### config.mk
export PLATFORM = ihp-sg13g2
export DESIGN_NAME = chunked_subtractor
export DESIGN_NICKNAME = d
export VERILOG_FILES = /design/src/rtl/chunked_subtractor.sv
export SDC_FILE = /design/constraint.sdc
export NUM_CORES = 1
export LEC_CHECK = 0
export ABC_AREA = 1
export BUFFER_PORTS_ARGS = -buffer_cell sg13g2_buf_2
export CORE_MARGIN = 17
export CORE_UTILIZATION = 45
export DETAILED_ROUTE_END_ITERATION = 7
export PLACE_DENSITY = 0.74
export SYNTH_ARGS = -nofsm -noshare
export SYNTH_HDL_FRONTEND = slang
export SYNTH_SLANG_ARGS = --single-unit
### constraint.sdc
create_clock -name clk -period 1.9 [get_ports clk]
set_clock_uncertainty 0.15 [all_clocks]
set_input_delay 0.285 -clock clk [delete_from_list [all_inputs] [get_ports clk]]
set_output_delay 0.285 -clock clk [all_outputs]
set_load 0.03 [all_outputs]
### src/rtl/chunked_subtractor.sv
`default_nettype none
// ============================================================================
// Module   : chunked_subtractor
// Brief    : Multi-cycle D = A - B - borrow_in, one CHUNK-bit ripple-borrow
//            slice per clock, valid/ready handshake on both sides.
// Revision : 1.0 - initial release
// ============================================================================
module chunked_subtractor #(
    parameter int WIDTH = 16,
    parameter int CHUNK = 4
) (
    input  logic             clk,
    input  logic             rst_n,
    input  logic             in_valid,
    output logic             in_ready,
    input  logic [WIDTH-1:0] a,
    input  logic [WIDTH-1:0] b,
    input  logic             borrow_in,
    output logic             out_valid,
    input  logic             out_ready,
    output logic [WIDTH-1:0] diff,
    output logic             borrow_out,
    output logic             overflow,
    output logic             zero
);

    localparam int c_numChunks = WIDTH / CHUNK;
    localparam int c_idxW      = (c_numChunks > 1) ? $clog2(c_numChunks) : 1;
    localparam logic [c_idxW-1:0] c_lastIdx = c_idxW'(c_numChunks - 1);

    generate
        if ((WIDTH % CHUNK) != 0) begin : g_widthCheck
            $error("chunked_subtractor: WIDTH must be a multiple of CHUNK");
        end
    endgenerate

    typedef enum logic [1:0] {
        S_IDLE = 2'd0,
        S_RUN  = 2'd1,
        S_DONE = 2'd2
    } state_t;

    state_t            r_state;
    state_t            w_nextState;

    logic [WIDTH-1:0]  r_a;
    logic [WIDTH-1:0]  r_b;
    logic              r_borrow;
    logic [c_idxW-1:0] r_idx;
    logic [WIDTH-1:0]  r_diff;
    logic              r_borrowOut;
    logic              r_overflow;
    logic              r_zero;

    logic [CHUNK-1:0]  w_aChunk;
    logic [CHUNK-1:0]  w_bChunk;
    logic [CHUNK-1:0]  w_sliceDiff;
    logic              w_sliceBorrow;
    logic [WIDTH-1:0]  w_diffNext;
    logic              w_lastChunk;

    assign w_aChunk    = r_a[r_idx*CHUNK +: CHUNK];
    assign w_bChunk    = r_b[r_idx*CHUNK +: CHUNK];
    assign w_lastChunk = (r_idx == c_lastIdx);

    // One ripple-borrow slice; the borrow is a loop-local variable so the
    // chain stays a single combinational cone bounded by CHUNK.
    always_comb begin
        logic v_bw;
        w_sliceDiff = '0;
        v_bw        = r_borrow;
        for (int i = 0; i < CHUNK; i++) begin
            w_sliceDiff[i] = w_aChunk[i] ^ w_bChunk[i] ^ v_bw;
            v_bw = (~w_aChunk[i] & w_bChunk[i]) |
                   (~(w_aChunk[i] ^ w_bChunk[i]) & v_bw);
        end
        w_sliceBorrow = v_bw;
    end

    // Full result as it will look after this edge, so final flags see the
    // freshly computed top chunk.
    always_comb begin
        w_diffNext = r_diff;
        w_diffNext[r_idx*CHUNK +: CHUNK] = w_sliceDiff;
    end

    always_ff @(posedge clk) begin
        if (!rst_n) begin
            r_state <= S_IDLE;
        end else begin
            r_state <= w_nextState;
        end
    end

    always_comb begin
        w_nextState = r_state;
        in_ready    = 1'b0;
        out_valid   = 1'b0;
        case (r_state)
            S_IDLE: begin
                in_ready = 1'b1;
                if (in_valid) begin
                    w_nextState = S_RUN;
                end
            end
            S_RUN: begin
                if (w_lastChunk) begin
                    w_nextState = S_DONE;
                end
            end
            S_DONE: begin
                out_valid = 1'b1;
                if (out_ready) begin
                    w_nextState = S_IDLE;
                end
            end
            default: begin
                w_nextState = S_IDLE;
            end
        endcase
    end

    always_ff @(posedge clk) begin
        if (!rst_n) begin
            r_a         <= '0;
            r_b         <= '0;
            r_borrow    <= 1'b0;
            r_idx       <= '0;
            r_diff      <= '0;
            r_borrowOut <= 1'b0;
            r_overflow  <= 1'b0;
            r_zero      <= 1'b0;
        end else begin
            case (r_state)
                S_IDLE: begin
                    if (in_valid) begin
                        r_a      <= a;
                        r_b      <= b;
                        r_borrow <= borrow_in;
                        r_idx    <= '0;
                    end
                end
                S_RUN: begin
                    r_diff   <= w_diffNext;
                    r_borrow <= w_sliceBorrow;
                    if (w_lastChunk) begin
                        r_idx       <= '0;
                        r_borrowOut <= w_sliceBorrow;
                        r_overflow  <= (r_a[WIDTH-1] ^ r_b[WIDTH-1]) &
                                       (w_diffNext[WIDTH-1] ^ r_a[WIDTH-1]);
                        r_zero      <= (w_diffNext == '0);
                    end else begin
                        r_idx <= r_idx + c_idxW'(1);
                    end
                end
                default: begin
                end
            endcase
        end
    end

    assign diff       = r_diff;
    assign borrow_out = r_borrowOut;
    assign overflow   = r_overflow;
    assign zero       = r_zero;

endmodule
`default_nettype wire

# == Word level (Yosys, flattened, before mapping) ==
# Index checks and enable logic that the tools add are counted.
# classes
addsub,2
n_eq_ne,6
n_shift,4
n_mux,12
bitwise_logic,31
n_reduce_logical,7
# ops
operator,count
4-bit negation with 34-bit output,1
4-bit by 34-bit variable shift with 16-bit output (first input constant),1
4-bit by 34-bit variable part select with 16-bit output,1
16-bit by 5-bit variable part select with 4-bit output,2
16-bit bitwise mux,1
16-bit logical NOT,1
2-bit 2-to-1 mux,5
1-bit XOR,10
1-bit AND,9
1-bit inverter,8
2-bit inequality test (second input constant),3
2-bit one-hot mux with 3 select lines,1
2-bit AND reduction,3
2-bit == test (second input constant),2
1-bit bitwise OR,4
2-bit one-hot mux with 2 select lines,1
1-bit 2-to-1 mux,3
3-bit AND reduction,1
2-bit by 1-bit adder with 2-bit output (second input constant),1
2-bit by 1-bit == test with 1-bit output (second input constant),1
2-bit logical NOT,1
1-bit one-hot mux with 2 select lines,1
2-bit nonzero test,1
# word_totals
ff_bits,56
output_inout_bits,21
word_cells,71

# == Logic depth before layout (Yosys ltp) ==
# Gate-level depths: netlist of the first run.
# depth
ltp_word,14
depth_mapped,20

# == Worst setup path before layout of the first run ==
# Ideal clock, no wire load.
# synth_timing
kind,reg2reg
start,register r_idx[0]
end,"register r_zero, in the netlist zero"
arrival_time_ps,1409
required_ps,1626
path_slack_ps,217
path_stages_with_launch,16
path_buffers,1
period_less_slack_ps,1683
path_cell_list,dfrbpq_1 > buf_16 > nor2_2 > nand2_2 > o21ai_1 > nor2_2 > xor2_1 > nor2_2 > nor2b_2 > xnor2_1 > nand2_2 > nor2_2 > nand2_2 > a21oi_2 > nand3_1 > a21oi_1
# synth_via
elab_chain_len,13
elab_cells_between_ends,32
# synth_rtl
element,line_no,text
"start, declared",49,logic [c_idxW-1:0] r_idx;
"start signal, assigned",153,r_idx <= r_idx + c_idxW'(1);
16-bit by 5-bit variable part select with 4-bit output (on tied branches),"62, 63",
1-bit XOR,"73, 75",
1-bit inverter,75,(~(w_aChunk[i] ^ w_bChunk[i]) & v_bw);
1-bit AND,75,
1-bit bitwise OR,74,v_bw = (~w_aChunk[i] & w_bChunk[i]) |
1-bit AND,75,
1-bit bitwise OR,74,
1-bit AND,75,
1-bit bitwise OR,74,
1-bit XOR,73,w_sliceDiff[i] = w_aChunk[i] ^ w_bChunk[i] ^ v_bw;
4-bit by 34-bit variable part select with 16-bit output,84,w_diffNext[r_idx*CHUNK +: CHUNK] = w_sliceDiff;
16-bit bitwise mux,84,
16-bit logical NOT,151,r_zero <= (w_diffNext == '0);
"end signal, assigned",151,
"end, declared",53,logic r_zero;
# Parallel ways exist; a longest one is shown, timed or not.
# A chain may end at the register's enable or synchronous reset.

# == Worst setup path in the final report of the first run ==
# layout_timing
start,register r_idx[1]
end,"register r_zero, in the netlist zero"
# The elaborated chain is that of the path after synthesis.

==> metrics.md, run 1 <==
| Metric | Value |
|---|---|
| Initial Utilization | `0.475` |
| Synth cell count leaders | `61 x o21ai_1, 58 x a21oi_1, 56 x dfrbpq_1` |
| Diodes inserted | `0` |
| Minimum clock period | `1810 ps` |
| Hold Crit Class | `primary input to register` |
| Design Area, Final | `0.00674 mm2` |
| CP Class | `register to register` |
| Crit path cell chain | `inv_4 > nor2_2 > buf_1 > nand2_1 > o21ai_1 > nor2_2 > xor2_1 > nand2_2 > nor2b_1 > nor2_1 > nor3_2 > nand2_2 > a21oi_2 > nand3_1 > a21oi_1` |
| Fin nets | `565` |
| Max-slew headroom | `0.892` |
| Netlist cell types | `28` |
| Well Taps | `0` |
| Fin util | `0.577` |
| CTS max path bufs | `2` |
| Leakage Power | `329 nW` |
| I/O pins | `58` |
| H-tree levels | `3` |
| CP endpoint | `zero` |
| R2R Setup Slk | `90 ps` |
| Status | `complete, no violations` |
| Synth Warn # | `1` |
| Worst Setup SP | `r_idx[1]` |
| Global-route wire length before repair | `17200 um` |
| I/O Buffers | `57` |
| Final Max Slew Viols | `0` |
| FILL cells | `699` |
| Slew @ Worst Pin | `270 ps` |
| Cts bufs inserted | `9` |
| GRT Total Usage | `0.0709` |
| Setup Slack @ Placement | `-2.18 ps` |
| Final WS setup | `85.5 ps` |
| Pin count of the biggest net entering global routing | `9` |
| Antenna violation net count after detailed routing | `0` |
| Core ar. | `0.0117 mm2` |
| Hold_buf cts | `0` |
| Final setup vio count | `0` |
| Hold path depth | `3` |
| Post-Syn Area per Cell | `14.6 um2` |
| Worst hold slack | `103 ps` |
| Max Cap Viol | `0` |
| Vias in the first global route | `2753` |
| DR WL Metal4 | `417 um` |
| CTS tree | `done` |
| Most common cell in the netlist | `o21ai_1` |
| # DRC | `0` |
| DP Area | `0.00652 mm2` |
| Metal3 wire length | `4320 um` |
| Share of post-route cells with drive strength above 1 | `0.198` |
| Clock-pin slew on the worst setup and hold paths | `50 ps` |
| Antenna violations before repair | `0` |
| Total congestion overflow | `0` |
| Routability congestion estimate | `0.504` |
| Worst vdd ir | `0.00648 V` |
| DP HPWL | `8780 um` |
| Share of the synthesized area in the top cell type | `0.494` |
| Later-pin clock latency in the skew report | `240 ps` |
| CP Capture Type | `register` |
| CP required | `1860 ps` |
| Maximum fanout along the worst path | `7` |
| DIE HEIGHT | `145 um` |
| Area leader, netlist | `dfrbpq_1` |
| Die area | `0.0210 mm2` |
| Most used DFF post-synth | `dfrbpq_1` |
| Design Power | `2.59 mW` |
| Seq/Total Area, Yosys | `0.494` |
| Via density | `5.27` |
| R2r endpoint | `zero` |
| CP peak stage delay | `250 ps` |
| Tcrit/Tclk final | `0.955` |
| Row count | `28` |
| Critical path startpoint category | `register` |
| Max-fanout violation count | `0` |
| Critical path arrival | `1780 ps` |
| DRT Metal2 WL | `5940 um` |
| Reg-to-reg critical path startpoint | `r_idx[1]` |
| Synth top area cells | `dfrbpq_1 49%, o21ai_1 10%, a21oi_1 9.5%` |
| DR iter-0 viols | `219` |
| Reg2Reg Depth | `15` |
| Mapped cell area | `0.00555 mm2` |
| Routed wire length | `10700 um` |
| Drt first pass iters | `4` |
| CTS Sinks | `56` |
| Mapped Cells | `380` |
| DR WL/cell | `20.3 um` |
| Fmax | `551 MHz` |
| Synthesis-to-layout area growth | `21.4%` |
| Die width | `145 um` |
| Via count | `2774` |
| Clock root buffer | `buf_4` |
| Seq cells post-synth | `56` |
| Hold Violations, Final | `0` |
| Slowest CP cell | `dfrbpq_2` |
| Pwr Density | `384 mW/mm2` |
## how the worst min path moves through the flow
stage                        from  endpoint  slack, ps
after detailed placement  r_b[14]   r_b[14]        130
after floorplan           r_a[12]   r_a[12]        120
after global routing         b[1]    r_b[1]         70
after global placement     r_b[3]    r_b[3]        130
after CTS                    a[0]    r_a[0]         80
final                        a[0]    r_a[0]        100
## layout by cell type, fill, tap and decap left out
cell	instances
a221oi_1	2
nor2_2	8
nor2b_1	6
buf_8	1
and2_1	2
dfrbpq_2	2
nand4_1	1
nand3_1	14
buf_1	43
xor2_1	1
inv_1	48
nand2_2	16
buf_4	9
nor2_1	15
nor2b_2	1
buf_2	59
dfrbpq_1	54
inv_4	1
nor3_2	2
xnor2_1	4
a21oi_1	58
nand2b_1	8
a22oi_1	8
nand2_1	41
tiehi	56
inv_2	3
a21oi_2	2
o21ai_1	61
## stage by stage
step | std cells | TNS, ps
6_report | 526 | 0
5_1_grt | 526 | -51.5
4_1_cts | 517 | 0
3_5_place_dp | 508 | -2.18
3_3_place_gp | 508 | 0
2_1_floorplan | 435 | 0
## power by group
group | total [mW] | switching, mW | internal, mW
logic | 0.441 | 0.280 | 0.161
registers | 1.73 | 0.0387 | 1.69
clock network | 0.416 | 0.241 | 0.175
total | 2.59 | 0.559 | 2.03
## registers in the layout, indices dropped and copies added (netlist names)
signal and count:
r_borrow 1, r_a 16, r_idx 2, borrow_out 1, overflow 1, zero 1
r_state 2, diff 16, r_b 16
## layout make-up
class                      count  area [um2]  area share
clock buffer                   9         131      0.0194
tie                           56         406      0.0603
sequential                    56        2750       0.407
inverter                      52         294      0.0436
timing repair buffer         103         871       0.129
multi-input combinational    250        2290       0.340
## worst max-delay path, delay by kind of cell (launching register included)
kind	cells	cell delay, ps
flip-flops	1	250
AND/OR/NAND/NOR	9	840
XOR/XNOR	1	130
buffers and inverters	2	150
AO/OA/AOI/OAI	3	190
## timing repair
item	CTS	global route
setup endpoints to repair	1	5
resized for setup	2	5
pin swaps	0	5
setup buffers	0	9
## routing by layer
| layer | part of all wire | up-vias | GRT usage |
|---|---|---|---|
| Metal4 | 0.039 | 0 | 0 |
| Metal1 | - | 1534 | - |
| Metal3 | 0.40 | 65 | 0.106 |
| Metal5 | 0 | - | 0 |
| Metal2 | 0.56 | 1175 | 0.188 |
## kinds of logic after synthesis
group	after synthesis	synth area share
compound gates	131	0.221
simple gates	114	0.177
buf+inv	73	0.0935
flops	56	0.494
xor+xnor	5	0.0131
other cells	1	0.00131
Note: power is estimated with default switching activity, not from simulation.
==> run 2: changes to the inputs <==
Settings changed: ABC_CLOCK_PERIOD_IN_PS from default to 1900, PLACE_DENSITY 0.74 to 0.7.
==> run 2 against run 1 <==
Effect of this change:
- utilization increased by 0.82 points
- die area unchanged
- count of clock-buffer cells in the layout unchanged
- combinational power up 7.5%
- sequential power barely moved
- flip-flop and latch count unchanged
- cell area rose by 1.4%
- sequential share of layout area fell by 0.57 points
- power up 1.4%
- worst setup slack better by 3.0 ps
- first-iteration DRC count decreased by 3.7%
- global-route usage is 0.15 points higher
- critical path type unchanged
- critical endpoint unchanged
- highest routed layer is now Metal5
==> metrics.md, run 2 (same netlist as run 1, synthesis figures left out) <==
| Metric | Value |
|---|---|
| Leakage Power | `331 nW (+0.73%)` |
| CTS tree | `done` |
| Maximum fanout along the worst path | `8 (+1)` |
| Cell family with most CP delay | `simple AND/OR/NAND/NOR gates` |
| I/O pins | `58 (unchanged)` |
| Synthesis-to-layout area growth | `23.2%` |
| Worst hold slack | `107 ps (+4.50 ps)` |
| Crit path buf inv count | `3 (+1)` |
| Slew @ Worst Pin | `323 ps (+52.2 ps)` |
| Share of post-route cells with drive strength above 1 | `0.209 (+0.0117)` |
| FILL cells | `665 (-4.9%)` |
| Die area | `0.0210 mm2 (unchanged)` |
| Via count | `2875 (+3.6%)` |
| Tcrit/Tclk final | `0.953 (-0.00157)` |
| DP HPWL | `8930 um (+1.6%)` |
| Well Taps | `0 (unchanged)` |
| DR iter-0 viols | `211 (-3.7%)` |
| Total congestion overflow | `0 (unchanged)` |
| Routed wire length | `11000 um (+2.9%)` |
| DR WL/cell | `20.7 um (+2.2%)` |
| Critical path startpoint category | `register` |
| Max-fanout violation count | `0 (unchanged)` |
| Initial Utilization | `0.475 (unchanged)` |
| CP peak stage delay | `270 ps (+20 ps)` |
| DIE HEIGHT | `145 um (unchanged)` |
| Max Cap Viol | `0 (unchanged)` |
| Via density | `5.42 (+2.9%)` |
| Clock-pin slew on the worst setup and hold paths | `50 ps (about the same)` |
| CTS max path bufs | `2 (unchanged)` |
| Commonest non-fill, non-tap cell in the layout | `o21ai_1` |
| Max-slew headroom | `0.871 (-0.0208)` |
| Antenna violation net count after detailed routing | `0 (unchanged)` |
| Final Max Slew Viols | `0 (unchanged)` |
| CP Class | `register to register` |
| GRT Total Usage | `0.0725 (+0.00151)` |
| CP required | `1850 ps (about the same)` |
| H-tree levels | `3 (unchanged)` |
| Slowest CP cell | `dfrbpq_2` |
| RSZ-0062 raised after global routing | `true` |
| Status | `complete, no violations` |
| Crit path cell chain | `buf_8 > nor2_2 > buf_4 > a22oi_1 > nand3_1 > xnor2_1 > nand2_2 > nand2_1 > nand2_2 > nand2_2 > buf_1 > a21oi_1 > nand3_1 > a21oi_1` |
| I/O Buffers | `57 (unchanged)` |
| Die width | `145 um (unchanged)` |
| Pwr Density | `384 mW/mm2 (about the same)` |
| Diodes inserted | `0 (unchanged)` |
| Minimum clock period | `1810 ps (-2.98 ps)` |
| Fmax | `552 MHz (+0.16%)` |
| R2R Setup Slk | `90 ps (about the same)` |
| Hold Crit Class | `primary input to register` |
| Final setup vio count | `0 (unchanged)` |
| Pin count of the biggest net entering global routing | `9 (unchanged)` |
| Global-route wire length before repair | `17700 um (+2.8%)` |
| Row count | `28 (unchanged)` |
| Later-pin clock latency in the skew report | `230 ps (about the same)` |
| Vias in the first global route | `2939 (+6.8%)` |
| Antenna violations before repair | `0 (unchanged)` |
| Drt first pass iters | `4 (unchanged)` |
| Routability congestion estimate | `0.498 (-1.3%)` |
| Commonest non-fill, non-tap cells in the layout | `61 x o21ai_1, 58 x buf_2, 57 x a21oi_1` |
| Hold Violations, Final | `0 (unchanged)` |
| Most frequent CP cell | `nand2_2` |
| Clock root buffer | `buf_4` |
| CTS Sinks | `56 (unchanged)` |
| Critical path arrival | `1760 ps (-20 ps)` |
| Core ar. | `0.0117 mm2 (unchanged)` |
| # DRC | `0 (unchanged)` |
| Fin nets | `569 (+0.71%)` |
| Worst vdd ir | `0.00935 V (+44%)` |
| Cts bufs inserted | `9 (unchanged)` |
| CP Capture Type | `register` |
| Sum of negative setup slack | `0 ps (unchanged)` |
-- run 2: changes by cell type in the layout (fill, tap and decap cells not counted), sizes merged --
cell	delta
buf	+4
-- run 2: layer usage --
layer / vias up / global-route usage / share of wire / wire [um]
Metal3: 82 / 0.107 / 0.40 / 4440
Metal4: 4 / 0 / 0.052 / 573
Metal5: - / 0 / 0.0036 / 40
Metal1: 1547 / - / - / -
Metal2: 1242 / 0.194 / 0.54 / 5930
-- run 2: repair_timing --
item                                    4_1_cts  5_1_grt
endpoints found under the hold margin         0        0
pin swaps                                     0       18
hold buffers                                  0        0
setup buffers                                 0       12
endpoints found under the setup margin        1        5
resized for setup                             1       17
-- run 2: final timing paths --
kind,startpoint,endpoint,cells past startpoint
worst max-delay path,r_idx[0],zero,14
worst min-delay path,rst_n,r_b[12],3
worst max register to register,r_idx[0],zero,14
worst min register to register,r_a[11],r_a[11],2
-- run 2: layout make-up --
| class | instances | area, um2 | area share |
|---|---|---|---|
| Tie cell | 56 | 406 | 0.0594 |
| Inverter | 52 | 294 | 0.0430 |
| Clock buffer | 9 | 131 | 0.0191 |
| Multi-Input combinational cell | 250 | 2310 | 0.337 |
| Timing Repair Buffer | 107 | 954 | 0.140 |
| Sequential cell | 56 | 2750 | 0.402 |
-- run 2: per-stage QoR --
step | setup slack [ps] | utilization | total power, mW | instance area, um2 | cells
floorplan | 217 | - | 2.05 | 5950 | 435
global placement | 142 | 0.558 | 2.17 | 6520 | 509
detailed placement | 18.6 | 0.558 | 2.18 | 6520 | 509
CTS | 45.0 | 0.569 | 2.60 | 6650 | 518
global route | -32.4 | 0.585 | 2.75 | 6840 | 530
finish | 88.5 | 0.585 | 2.63 | 6840 | 530
-- run 2: report_power, final --
| part | total [mW] | switching, mW | internal [mW] |
|---|---|---|---|
| combinational | 0.474 | 0.292 | 0.182 |
| sequential | 1.73 | 0.0407 | 1.69 |
| clock | 0.418 | 0.243 | 0.175 |
-- run 2: worst reg2reg max path: stages, from the launching register on --
cell,delay (ps)
dfrbpq_2,270
buf_8,110
nor2_2,50
buf_4,100
a22oi_1,80
nand3_1,130
xnor2_1,170
nand2_2,50
nand2_1,60
nand2_2,50
nand2_2,80
buf_1,90
a21oi_1,100
nand3_1,110
a21oi_1,90
==> run 3: changes to the inputs <==
Settings changed: MAX_ROUTING_LAYER from default to Metal4.
==> run 3 against run 2 <==
Effect of this change:
- combinational power barely moved
- worst setup slack worse by 20 ps
- global-route usage rose by 2.8 points
- die area stayed put
- flip-flop and latch count unchanged
- sequential share of layout area increased by 0.064 points
- cell count is 0.19% lower
- critical path depth is the same
- critical path type unchanged
==> metrics.md, run 3 (same netlist as run 1, synthesis figures left out) <==
| Metric | Value |
|---|---|
| Clock power frac | `0.159 (about the same)` |
| DP HPWL | `8930 um (unchanged)` |
| Clock-pin slew on the worst setup and hold paths | `50 ps (about the same)` |
| Maximum fanout along the worst path | `8 (unchanged)` |
| Antenna violation net count after detailed routing | `0 (unchanged)` |
| Critical path arrival | `1790 ps (+30 ps)` |
| Reg-to-reg critical path startpoint | `r_idx[0]` |
| Share of post-route cells with drive strength above 1 | `0.208 (-0.00149)` |
| Commonest non-fill, non-tap cells in the layout | `61 x o21ai_1, 58 x buf_2, 57 x a21oi_1` |
| Antenna violations before repair | `0 (unchanged)` |
| DP Area | `0.00652 mm2 (unchanged)` |
| Vias in the first global route | `2956 (+0.58%)` |
| Slew @ Worst Pin | `296 ps (-26.2 ps)` |
| Final Max Slew Viols | `0 (unchanged)` |
| Fin nets | `568 (-0.18%)` |
| DR WL/cell | `20.8 um (+0.20%)` |
| CTS tree | `done` |
| Die width | `145 um (unchanged)` |
| Reg2Reg Depth | `14 (unchanged)` |
| Hold Violations, Final | `0 (unchanged)` |
| Max-slew headroom | `0.882 (+0.0105)` |
| Final WS setup | `68.4 ps (-20.1 ps)` |
| Via count | `2854 (-0.73%)` |
| DRT Metal2 WL | `6100 um (+2.8%)` |
| Synthesis-to-layout area growth | `23.0%` |
| CTS Sinks | `56 (unchanged)` |
| Row count | `28 (unchanged)` |
| Fmax | `546 MHz (-1.1%)` |
| Via density | `5.40 (-0.54%)` |
| R2r endpoint | `zero` |
| Minimum clock period | `1830 ps (+20.1 ps)` |
| Drt first pass iters | `4 (unchanged)` |
| Core ar. | `0.0117 mm2 (unchanged)` |
| Critical path startpoint category | `register` |
| GRT Total Usage | `0.101 (+0.0283)` |
| H-tree levels | `3 (unchanged)` |
| R2R Setup Slk | `70 ps (-20 ps)` |
| I/O Buffers | `57 (unchanged)` |
| I/O pins | `58 (unchanged)` |
| Commonest non-fill, non-tap cell in the layout | `o21ai_1` |
| Cts bufs inserted | `9 (unchanged)` |
| DR WL Metal4 | `433 um (-24%)` |
| Layout Cells excl Fill | `529 (-0.19%)` |
| Worst vdd ir | `0.00925 V (-1.0%)` |
| Top Metal Used | `Metal4` |
| Status | `complete, no violations` |
| Die area | `0.0210 mm2 (unchanged)` |
| Max-fanout violation count | `0 (unchanged)` |
| Dpl cells | `509 (unchanged)` |
| DR iter-0 viols | `201 (-4.7%)` |
| Sw Ratio | `0.219 (about the same)` |
| CP Class | `register to register` |
| Design Power | `2.62 mW (about the same)` |
| Well Taps | `0 (unchanged)` |
| Routability congestion estimate | `0.617 (+24%)` |
| CP Capture Type | `register` |
| CTS max path bufs | `2 (unchanged)` |
| Max Cap Viol | `0 (unchanged)` |
| Clock root buffer | `buf_4` |
| Tcrit/Tclk final | `0.964 (+0.0106)` |
| Hold_buf cts | `0 (unchanged)` |
| DIE HEIGHT | `145 um (unchanged)` |
| Final setup vio count | `0 (unchanged)` |
| Pin count of the biggest net entering global routing | `9 (unchanged)` |
| Sw power | `0.575 mW (about the same)` |
| Initial Utilization | `0.475 (unchanged)` |
| Pwr Density | `384 mW/mm2 (about the same)` |
| CP required | `1860 ps (about the same)` |
| # DRC | `0 (unchanged)` |
| Combinational cell fraction of total power | `0.180 (about the same)` |
| CP endpoint | `zero` |
| Pint | `2.05 mW (-0.11%)` |
| Leakage Power | `332 nW (+0.31%)` |
| Routed wire length | `11000 um (about the same)` |
| Seq pwr share | `0.661 (about the same)` |
| Metal3 wire length | `4450 um (+0.38%)` |
| Fin util | `0.584 (-0.000931)` |
| Hold Crit Class | `primary input to register` |
| Total congestion overflow | `0 (unchanged)` |
| Design Area, Final | `0.00683 mm2 (-0.16%)` |
| Global-route wire length before repair | `17700 um (+0.20%)` |
| Diodes inserted | `0 (unchanged)` |
| Later-pin clock latency in the skew report | `230 ps (about the same)` |
| Worst Setup SP | `r_idx[0]` |
| Setup Slack @ Placement | `18.6 ps (unchanged)` |
| RSZ-0062 raised after global routing | `true` |
run 3: worst min-delay path by stage:
stage | startpoint | end | depth (start not counted)
floorplan | r_a[12] | r_a[12] | 2
global placement | r_a[11] | r_a[11] | 2
detailed placement | r_a[1] | r_a[1] | 2
CTS | a[4] | r_a[4] | 3
global route | a[14] | r_a[14] | 3
finish | rst_n | r_b[12] | 3
run 3: critical path, cell delays in order, from the launching register on:
cell,delay (ps)
dfrbpq_2,270
buf_8,110
nor2_2,50
buf_4,100
a22oi_1,80
nand3_1,140
xnor2_1,160
nand2_1,70
nand2_1,60
nand2_2,50
nand2_2,90
buf_1,90
a21oi_1,100
nand3_1,110
a21oi_1,90
run 3: layout make-up:
| type | instances | area (um2) |
|---|---|---|
| sequential | 56 | 2750 |
| multi-input combinational | 250 | 2300 |
| fill | 664 | 4860 |
| tie | 56 | 406 |
| timing repair buffer | 106 | 947 |
| clock buffer | 9 | 131 |
| inverter | 52 | 294 |
run 3: metrics by stage:
step,hold slack [ps],setup TNS [ps]
2_1_floorplan,116,0
3_3_place_gp,130,0
3_5_place_dp,131,0
4_1_cts,92.5,0
5_1_grt,77.1,-60.9
6_report,103,0
run 3: layer usage:
metal | vias up | GRT usage
Metal1 | 1545 | -
Metal2 | 1227 | 0.193
Metal3 | 82 | 0.107
Metal4 | 0 | 0
Metal5 | - | -
run 3: what timing repair did:
item	CTS	global route
setup buffers	0	11
pin swaps	0	17
endpoints found under the setup margin	1	5
gates resized for setup	1	16
run 3: power by group through the flow:
stage / clock, mW / combinational, mW / sequential [mW]
after floorplan: 0 / 0.291 / 1.76
after CTS: 0.434 / 0.432 / 1.73
after global routing: 0.478 / 0.524 / 1.74
final: 0.417 / 0.471 / 1.73
after global placement: 0 / 0.421 / 1.75
after detailed placement: 0 / 0.430 / 1.75
